## config.mk

```make
export PLATFORM = asap7
export DESIGN_NAME = mem_arbiter
export DESIGN_NICKNAME = d
export VERILOG_FILES = /design/src/rtl/mem_arbiter.sv
export SDC_FILE = /design/constraint.sdc
export NUM_CORES = 1
export LEC_CHECK = 0
export ABC_AREA = 1
export BUFFER_PORTS_ARGS = -buffer_cell BUFx2_ASAP7_75t_R
export CORE_MARGIN = 1.2
export CORE_UTILIZATION = 51
export CORNER = BC
export CTS_CLUSTER_DIAMETER = 10
export CTS_CLUSTER_SIZE = 40
export DETAILED_ROUTE_END_ITERATION = 7
export PLACE_DENSITY = 0.85
export SYNTH_ARGS = -nofsm -noshare
export SYNTH_HDL_FRONTEND = slang
export SYNTH_SLANG_ARGS = --single-unit
```

## constraint.sdc

```tcl
# times in ps, capacitances in fF
create_clock -name clk -period 232 [get_ports clk]
set_input_delay 46.4 -clock clk [delete_from_list [all_inputs] [get_ports clk]]
set_output_delay 46.4 -clock clk [all_outputs]
set_load 0.5 [all_outputs]
```

## src/rtl/mem_arbiter.sv

```systemverilog
// Single-port memory arbiter: shares one unified memory between fetch and data
// requesters, with data priority that alternates under contention so fetch is never starved.
module mem_arbiter #(
   parameter int ADDR_W = 32,
   parameter int DATA_W = 32
) (
   input  logic              clk,
   input  logic              reset,
   input  logic              ireq,
   input  logic [ADDR_W-1:0] iaddr,
   output logic [DATA_W-1:0] irdata,
   output logic              iready,
   input  logic              dreq,
   input  logic              dwe,
   input  logic [ADDR_W-1:0] daddr,
   input  logic [DATA_W-1:0] dwdata,
   output logic [DATA_W-1:0] drdata,
   output logic              dready,
   output logic              stallf,
   output logic              stallm,
   output logic              mem_req,
   output logic              mem_we,
   output logic [ADDR_W-1:0] mem_addr,
   output logic [DATA_W-1:0] mem_wdata,
   input  logic [DATA_W-1:0] mem_rdata,
   input  logic              mem_ack
);

   typedef enum logic [1:0] {
      IDLE = 2'd0,
      IACC = 2'd1,
      DACC = 2'd2
   } state_t;

   state_t state_r;
   state_t next_state_s;
   logic   last_d_r;
   logic   ack_i_s;
   logic   ack_d_s;
   logic   decide_s;
   logic   i_cand_s;
   logic   d_cand_s;

   // Grant decision: a requester whose access completes this cycle is not a candidate.
   always_comb begin
      next_state_s = state_r;
      ack_i_s      = (state_r == IACC) && mem_ack;
      ack_d_s      = (state_r == DACC) && mem_ack;
      decide_s     = (state_r == IDLE) || ack_i_s || ack_d_s;
      i_cand_s     = ireq && !ack_i_s;
      d_cand_s     = dreq && !ack_d_s;
      if (decide_s) begin
         if (i_cand_s && d_cand_s) begin
            next_state_s = last_d_r ? IACC : DACC;
         end else if (d_cand_s) begin
            next_state_s = DACC;
         end else if (i_cand_s) begin
            next_state_s = IACC;
         end else begin
            next_state_s = IDLE;
         end
      end else begin
         next_state_s = state_r;
      end
   end

   assign stallf = ireq && !iready;
   assign stallm = dreq && !dready;

   // State, memory-side request registers and requester result registers.
   always_ff @(posedge clk) begin
      if (reset) begin
         state_r   <= IDLE;
         last_d_r  <= 1'b0;
         mem_req   <= 1'b0;
         mem_we    <= 1'b0;
         mem_addr  <= {ADDR_W{1'b0}};
         mem_wdata <= {DATA_W{1'b0}};
         irdata    <= {DATA_W{1'b0}};
         drdata    <= {DATA_W{1'b0}};
         iready    <= 1'b0;
         dready    <= 1'b0;
      end else begin
         state_r <= next_state_s;
         iready  <= 1'b0;
         dready  <= 1'b0;
         if (ack_i_s) begin
            irdata   <= mem_rdata;
            iready   <= 1'b1;
            last_d_r <= 1'b0;
         end else if (ack_d_s) begin
            dready   <= 1'b1;
            last_d_r <= 1'b1;
            // Stores complete without touching the load result register.
            if (!mem_we) begin
               drdata <= mem_rdata;
            end
         end
         if (decide_s) begin
            case (next_state_s)
               IACC: begin
                  mem_addr <= iaddr;
                  mem_we   <= 1'b0;
                  mem_req  <= 1'b1;
               end
               DACC: begin
                  mem_addr  <= daddr;
                  mem_we    <= dwe;
                  mem_wdata <= dwdata;
                  mem_req   <= 1'b1;
               end
               default: begin
                  mem_req <= 1'b0;
                  mem_we  <= 1'b0;
               end
            endcase
         end
      end
   end

endmodule

```

# [Word level (Yosys, flattened, before mapping)]
# Cells that the tools add are included.
[op_classes] bitwise=2 n_mux=10 n_eq_ne=4 reduce_logical=20
[op_table] op="32-bit one-hot mux with 2 select lines" count=1
[op_table] op="2-bit two-way mux" count=4
[op_table] op="1-bit logical AND" count=7
[op_table] op="1-bit two-way mux" count=5
[op_table] op="2-bit by 1-bit equality test with 1-bit output, second input constant" count=2
[op_table] op="2-bit equality test, second input constant" count=2
[op_table] op="1-bit zero test" count=4
[op_table] op="2-bit AND reduction" count=2
[op_table] op="2-bit OR reduction" count=2
[op_table] op="3-bit AND reduction" count=1
[op_table] op="2-bit zero test" count=1
[op_table] op="1-bit logical OR" count=2
[op_table] op="1-bit NOT" count=2
[op_table] op="2-bit nonzero test" count=1
[totals] register_bits=135 inputBits=134 wordCells=46 output_inout_bits=134

# [Logic depth before layout (Yosys ltp)]
# Gate-level depths: netlist (run 1).
[logic_depth] ltp_word=11 depth_mapped=12 mapped_depth_nobuf=10

# [Least setup slack after synthesis (run 1)]
# OpenSTA, ideal clock, no wires.
[synth_timing] path_type="flip-flop to flip-flop" startpoint="register state_r[1]" endpoint="register mem_addr[25]" n_path_buf=2 period_less_slack_ps=216.0 path_stages_with_launch=12 path_slack_ps=16.0 arrival_time_ps=200.5 path_cell_list="DFFHQNx1 > BUFx3 > AND2x4 > AOI21x1 > OAI21x1 > INVx2 > NAND2x1 > INVx1 > OAI21x1 > BUFx6f > NOR2x1 > NOR2x1"
[synth_via] elab_chain_len=11
[synth_lines] element="start, declared" line="35" rtl="state_t state_r;"
[synth_lines] element="start signal, assigned" line="84" rtl="state_r <= next_state_s;"
[synth_lines] element="2-bit by 1-bit equality test with 1-bit output" line="47" rtl="ack_i_s = (state_r == IACC) && mem_ack;"
[synth_lines] element="1-bit logical AND" line="47"
[synth_lines] element="1-bit zero test" line="50" rtl="i_cand_s = ireq && !ack_i_s;"
[synth_lines] element="1-bit logical AND" line="50"
[synth_lines] element="1-bit two-way mux" line="57" rtl="end else if (i_cand_s) begin"
[synth_lines] element="2-bit two-way mux" line="55" rtl="end else if (d_cand_s) begin"
[synth_lines] element="2-bit two-way mux" line="53" rtl="if (i_cand_s && d_cand_s) begin"
[synth_lines] element="2-bit two-way mux" line="52" rtl="if (decide_s) begin"
[synth_lines] element="2-bit equality test or 2-bit by 1-bit equality test with 1-bit output (tied branches)" line="100" rtl="case (next_state_s)"
[synth_lines] element="2-bit nonzero test (no source line)"
[synth_lines] element="2-bit AND reduction (no source line)"
[synth_lines] element="end signal, assigned" line="77" rtl="mem_addr <= {ADDR_W{1'b0}};"
[synth_lines] element="end signal, assigned" line="102" rtl="mem_addr <= iaddr;"
[synth_lines] element="end signal, assigned" line="107" rtl="mem_addr <= daddr;"
[synth_lines] element="end, declared" line="23" rtl="output logic [ADDR_W-1:0] mem_addr,"
# Parallel ways exist; a longest one is shown, timed or not.
# A chain may end at the register's enable or synchronous reset.

# [Worst setup path after layout (run 1)]
[layout_timing] startpoint="register state_r[1]" endpoint="register mem_addr[28]"
# The elaborated chain is that of the path after synthesis.

==> reports/qor.txt, run 1 <==
status: finished clean
post-DP HPWL: 1544 um
XOR/XNOR Fraction of Synth Area: 0
synthesis-to-layout area growth: 32.81%
Via density: 6.176
hold crit path type: input pin to register
die outline width: 15.57 um
Power Dens Cells: 22680 nW/um2
count of final setup violators: 0
Hold Path End: mem_wdata[20]
clock sink count: 135
global-route wire length before repair: 3131 um
vias in the first global route: 6388
global route overflow: 0
M2 usage: 0.2160
ant diodes: 0
chip height: 15.57 um
H-tree levels: 4
clock latency at the later pin of the worst-skew pair: 61 ps
Cell Rows: 48
simple-gate share of the synthesized area: 0.1520
Max-slew headroom: 0.7352
dpl ws: -2.699 ps
post-route ant nets: 0
CP required: 283 ps
Fmax achieved: 4508 MHz
Die Area: 242.5 um2
WL/cell: 1.821 um
TNS Setup: 0 ps
Yosys reg bits: 135
CP Launch Type: register
arrival time at the worst endpoint: 273 ps
CP max FO: 19
post-route insts no fill: 1116
final-report hold violation count: 0
worst r2r dst: mem_addr[28]
Syn Nets: 848
fin crit share: 0.9561
worst slew pin tran: 84.73 ps
Synth cell types: 19
fin crit period: 221.8 ps
Clk pin slew, worst setup/hold paths: 12 ps
Setup WS post-layout: 10.18 ps
Total Wirelength: 2032 um
Leak: 0.06931 uW
Synth Cell Area: 88.52 um2
Yosys warnings: 1
placed instance count: 1051
Min-Delay Startpoint: dwdata[20]
Worst VDD drop: 0.007753 V
Starting Density: 0.5205
Hold Path Stages: 2
CP Class: register to register
r2r setup slk: 10 ps
Clock Root Buffer: BUFx4
Final Wtd Congestion: 0.5573
Max-Cap Viols: 0
worst reg-to-reg path cell count: 11
layer carrying the most global-route usage: M2
Seq/Total Area, Yosys: 0.4447
Initial DRC Count: 159
Max Buffers Root-to-Sink: 2
element type at the critical path end: register
DR pass1 iterations: 4
core area: 170.1 um2
RSZ-0062 raised after global routing: no
share of layout cells above drive strength 1: 0.4284
post-synthesis adder-cell area fraction: 0
fin util: 0.6913
Reg2Reg Launch Point: state_r[1]
Cells after Synth: 714
total power: 2666 uW
max-slew violation count: 0
GR Util M3: 0.1804
# IOs: 268
total CTS buffers: 17
M4 Resource Use GR: 0.05670
compound-cell area share of the yosys netlist: 0.2744
main combinational cell family by area after synthesis: compound AO/OA/AOI/OAI gates
Worst Skew: 3.380 ps
post-synthesis area per instance: 0.1240 um2
CTS tree: built
Final Net Count: 1142
largest net degree at the start of global routing: 43
Global Route Usage Sum: 0.09962
Residual DRC: 0
DR vias: 6892
port bufs: 267
==> critical path, stage by stage, from the launching register on <==
cell	delay, ps
DFFHQNx2	50
BUFx3	20
OAI21x1	13
NOR2x1	12
OAI21x1	12
NAND2x2	14
NAND2x1	14
INVx1	9
OAI21x1	14
BUFx6f	21
NOR2x1	15
NOR2x1	9
==> what timing repair did <==
action / 4_1_cts / 5_1_grt
endpoints found under the setup margin: 0 / 29
hold endpoints to repair: 24 / 8
setup buffers: 0 / 2
resized for setup: 0 / 3
hold buffers: 24 / 8
==> flip-flops by register name, summed over array words and instances, names as in the netlist <==
register and cells:
drdata 32, dready 1, irdata 32, iready 1, last_d_r 1, mem_addr 32, mem_req 1, mem_wdata 32
mem_we 1, state_r 2
==> routing by layer <==
metal	up-vias	wire length (um)
M1	2820	-
M2	3436	740
M3	501	899
M4	135	282
M5	0	110
M6	0	0
M7	-	0
==> report_power, final <==
part | switching, uW | internal (uW)
clock | 370 | 587
sequential | 42.6 | 1020
combinational | 350 | 301
==> cell usage after synthesis (all sizes together) <==
cell	count	area, um2
AND2	9	0.8456
AND3	1	0.08748
AO21	1	0.08748
AO22	32	4.199
AOI21	2	0.2333
BUF	46	3.645
DFFHQN	135	39.37
INV	177	7.757
NAND2	71	6.328
NAND3	1	0.1604
NOR2	69	6.036
OA21	4	0.4082
OA211	64	7.465
OAI21	102	11.90
==> worst max path at each step <==
| stage | startpoint | end | slack (ps) | depth (start not counted) |
|---|---|---|---|---|
| floorplan | state_r[1] | mem_addr[25] | 16 | 11 |
| finish | state_r[1] | mem_addr[28] | 10 | 11 |
| CTS | state_r[0] | mem_addr[31] | 2 | 11 |
| global placement | mem_ack | mem_addr[7] | 0.3 | 11 |
| detailed placement | mem_ack | mem_addr[31] | -3 | 11 |
| global route | state_r[1] | mem_addr[30] | 2 | 11 |
==> cells by family (layout without fill, tap and decap cells) <==
kind of cell,Yosys count,count (layout)
buf+inv,223,529
compound gates,205,205
simple gates,151,151
flops,135,135
==> final cells by class <==
class | instances | area [um2]
flip-flops and latches | 135 | 39.40
clock inverters | 8 | 0.6998
fillers | 845 | 52.50
clock buffers | 23 | 4.695
multi-input cells | 356 | 37.86
inverters | 177 | 7.771
well taps | 96 | 2.799
repair buffers | 321 | 24.33
==> cell usage in the layout (no fill, tap or decap), types with 3 or more instances in the layout <==
master / instances
BUFx2: 300
INVx1: 175
DFFHQNx1: 133
OAI21x1: 102
NOR2x1: 69
NAND2x1: 67
OA211x2: 64
AO22x1: 32
BUFx10: 16
BUFx3: 11
BUFx6f: 10
AND2x2: 8
INVx3: 5
NAND2x2: 4
OA21x2: 4
BUFx12: 3
==> metrics by stage <==
step,area (um2),hold slack (ps)
after floorplan,88.52,42.37
after global placement,109.6,43.06
after detailed placement,109.6,43.12
after CTS,116.7,0.005322
after global routing,117.6,1.020
final,117.6,5.042
(Power assumes the default switching activity.)
==> run 2: changes to the inputs <==
--- a/config.mk
+++ b/config.mk
@@ -7,13 +7,15 @@
 export LEC_CHECK = 0
 export ABC_AREA = 1
 export BUFFER_PORTS_ARGS = -buffer_cell BUFx2_ASAP7_75t_R
-export CORE_MARGIN = 1.2
+export CORE_MARGIN = 1
 export CORE_UTILIZATION = 51
 export CORNER = BC
 export CTS_CLUSTER_DIAMETER = 10
 export CTS_CLUSTER_SIZE = 40
 export DETAILED_ROUTE_END_ITERATION = 7
 export PLACE_DENSITY = 0.85
+export RECOVER_POWER = 50
+export SKIP_LAST_GASP = 1
 export SYNTH_ARGS = -nofsm -noshare
 export SYNTH_HDL_FRONTEND = slang
 export SYNTH_SLANG_ARGS = --single-unit
==> run 2 against run 1 <==
  * Setup slack got worse by 2.1 ps
  * Clock skew grew 0.71 ps
  * Design area is 0.62% higher
  * Flip-flop and latch count is the same
  * Core utilization grew 0.43 points
  * Fmax down 0.95%
  * Count of clock-buffer cells in the layout decreased by 1
  * Cell count down 0.36%
  * Power increased by 5.1%
  * Via count down 0.16%
  * Critical path type unchanged
  * Highest routed layer unchanged
==> reports/qor.txt, run 2 (synthesized netlist as in run 1, its figures left out) <==
status: finished clean
element type at the critical path end: register
Max Used Layer: M5
Global Route Usage Sum: 0.1041
post-route insts no fill: 1112
global-route wire length before repair: 3106 um
Via density: 6.188
WP buf/inv: 4
Final Net Count: 1137
Max-slew headroom: 0.6493
Fmax achieved: 4465 MHz
WHS: 3.778 ps
max-slew violation count: 0
# IOs: 268
Starting Density: 0.5205
Max Buffers Root-to-Sink: 2
Clock Root Buffer: BUFx4
Hold Path End: mem_wdata[11]
M2 wire length: 698 um
worst reg-to-reg path cell count: 11
hold crit path type: input pin to register
r2r setup slk: 8 ps
most frequent cells in the layout: BUFx2, INVx1, DFFHQNx1
TNS Setup: 0 ps
final-report hold violation count: 0
Multi-input gate area: 37.75 um2
Leak: 0.06950 uW
RSZ-0062 raised after global routing: no
post-DP HPWL: 1477 um
H-tree levels: 4
total power: 2803 uW
Hold Path Stages: 2
count of final setup violators: 0
vias in the first global route: 6488
CTS tree: built
ant diodes: 0
DR vias: 6881
arrival time at the worst endpoint: 276 ps
Power Dens Cells: 23700 nW/um2
CP required: 284 ps
crit path cell chain: NAND2x2 -> AND2x2 -> INVx1 -> OAI21x1 -> INVx2 -> NAND2x1 -> INVx1 -> OAI21x1 -> BUFx6f -> NOR2x1 -> NOR2x1
Clk pin slew, worst setup/hold paths: 14 ps
CTS-repair resized insts: 0
clock latency at the later pin of the worst-skew pair: 61 ps
total CTS buffers: 17
DR pass1 iterations: 4
die outline width: 15.17 um
worst slew pin tran: 112.2 ps
Die Area: 230.3 um2
Crit path largest cell delay: 56 ps
M4 WL post-DR: 307 um
post-route ant nets: 0
largest net degree at the start of global routing: 50
port bufs: 267
cell at the slowest stage of the critical path: DFFHQNx1
global route overflow: 0
Final Wtd Congestion: 0.5684
clock sink count: 135
fin crit period: 223.9 ps
Max-Cap Viols: 0
share of layout cells above drive strength 1: 0.4232
CP Class: register to register
CP Launch Type: register
core area: 170.1 um2
Reg2Reg Launch Point: state_r[0]
largest delay contributor family on the critical path: simple AND/OR/NAND/NOR gates
Worst Skew: 4.090 ps
Min-Delay Startpoint: dwdata[11]
Cell Rows: 48
register area: 39.37 um2
Setup WS post-layout: 8.051 ps
fill cell count: 873
commonest non-fill, non-tap cell in the layout: BUFx2
fin crit share: 0.9653
synthesis-to-layout area growth: 33.64%
worst r2r dst: mem_addr[5]
Residual DRC: 0
Worst VDD drop: 0.007625 V
WL/cell: 1.790 um
WL M3: 871 um
dpl ws: 7.101 ps
chip height: 15.17 um
Total Wirelength: 1990 um
placed instance count: 1048
Initial DRC Count: 195
CP max FO: 19
run 2: cell count changes in the layout (fill, tap and decap cells not counted):
cell and delta:
AND2x4 -1, INVx3 -3, NAND2x1 +1, INVx6 +3
BUFx2 +1, BUFx4f -1, DFFHQNx1 +2, DFFHQNx2 -2
AND2x2 +1, BUFx3 -6, BUFx12 -3, NAND2x2 -1
CKINVDCx6p67 +2, BUFx24 +3
run 2: cell type report:
class,count,share of cell area
inverter,177,0.06570
sequential,135,0.3328
multi-input combinational,356,0.3191
timing repair buffer,316,0.2015
clock buffer,22,0.04425
tap,96,0.02367
clock inverter,10,0.01294
run 2: stage by stage:
step / utilization / instance area [um2]
finish: 0.6956 / 118.3
floorplan: - / 88.52
CTS: 0.6938 / 118.0
global placement: 0.6429 / 109.3
global route: 0.6956 / 118.3
detailed placement: 0.6429 / 109.3
run 2: how the worst max path moves through the flow:
stage / from / to / slack, ps / depth (start not counted)
detailed placement: mem_ack / mem_addr[6] / 7 / 11
floorplan: state_r[1] / mem_addr[25] / 16 / 11
finish: state_r[0] / mem_addr[5] / 8 / 11
global placement: mem_ack / mem_addr[8] / 9 / 11
global route: state_r[0] / mem_addr[31] / 2 / 11
CTS: state_r[0] / mem_addr[6] / 11 / 11
run 2: layer usage:
metal / up-vias / global-route usage
M6: 0 / 0
M2: 3434 / 0.2241
M3: 509 / 0.1893
M4: 127 / 0.06038
M5: 0 / 0.04057
M7: - / 0
M1: 2811 / -
run 2: where the power goes:
part           switching, uW  internal (uW)
clock network            419            682
registers               42.8           1010
logic                    348            298
total                    809           1990
run 2: timing repair:
action                                 in CTS  in global routing
setup buffers                               0                  0
hold buffers                               26                  6
setup endpoints to repair                   0                  0
endpoints found under the hold margin      26                  6
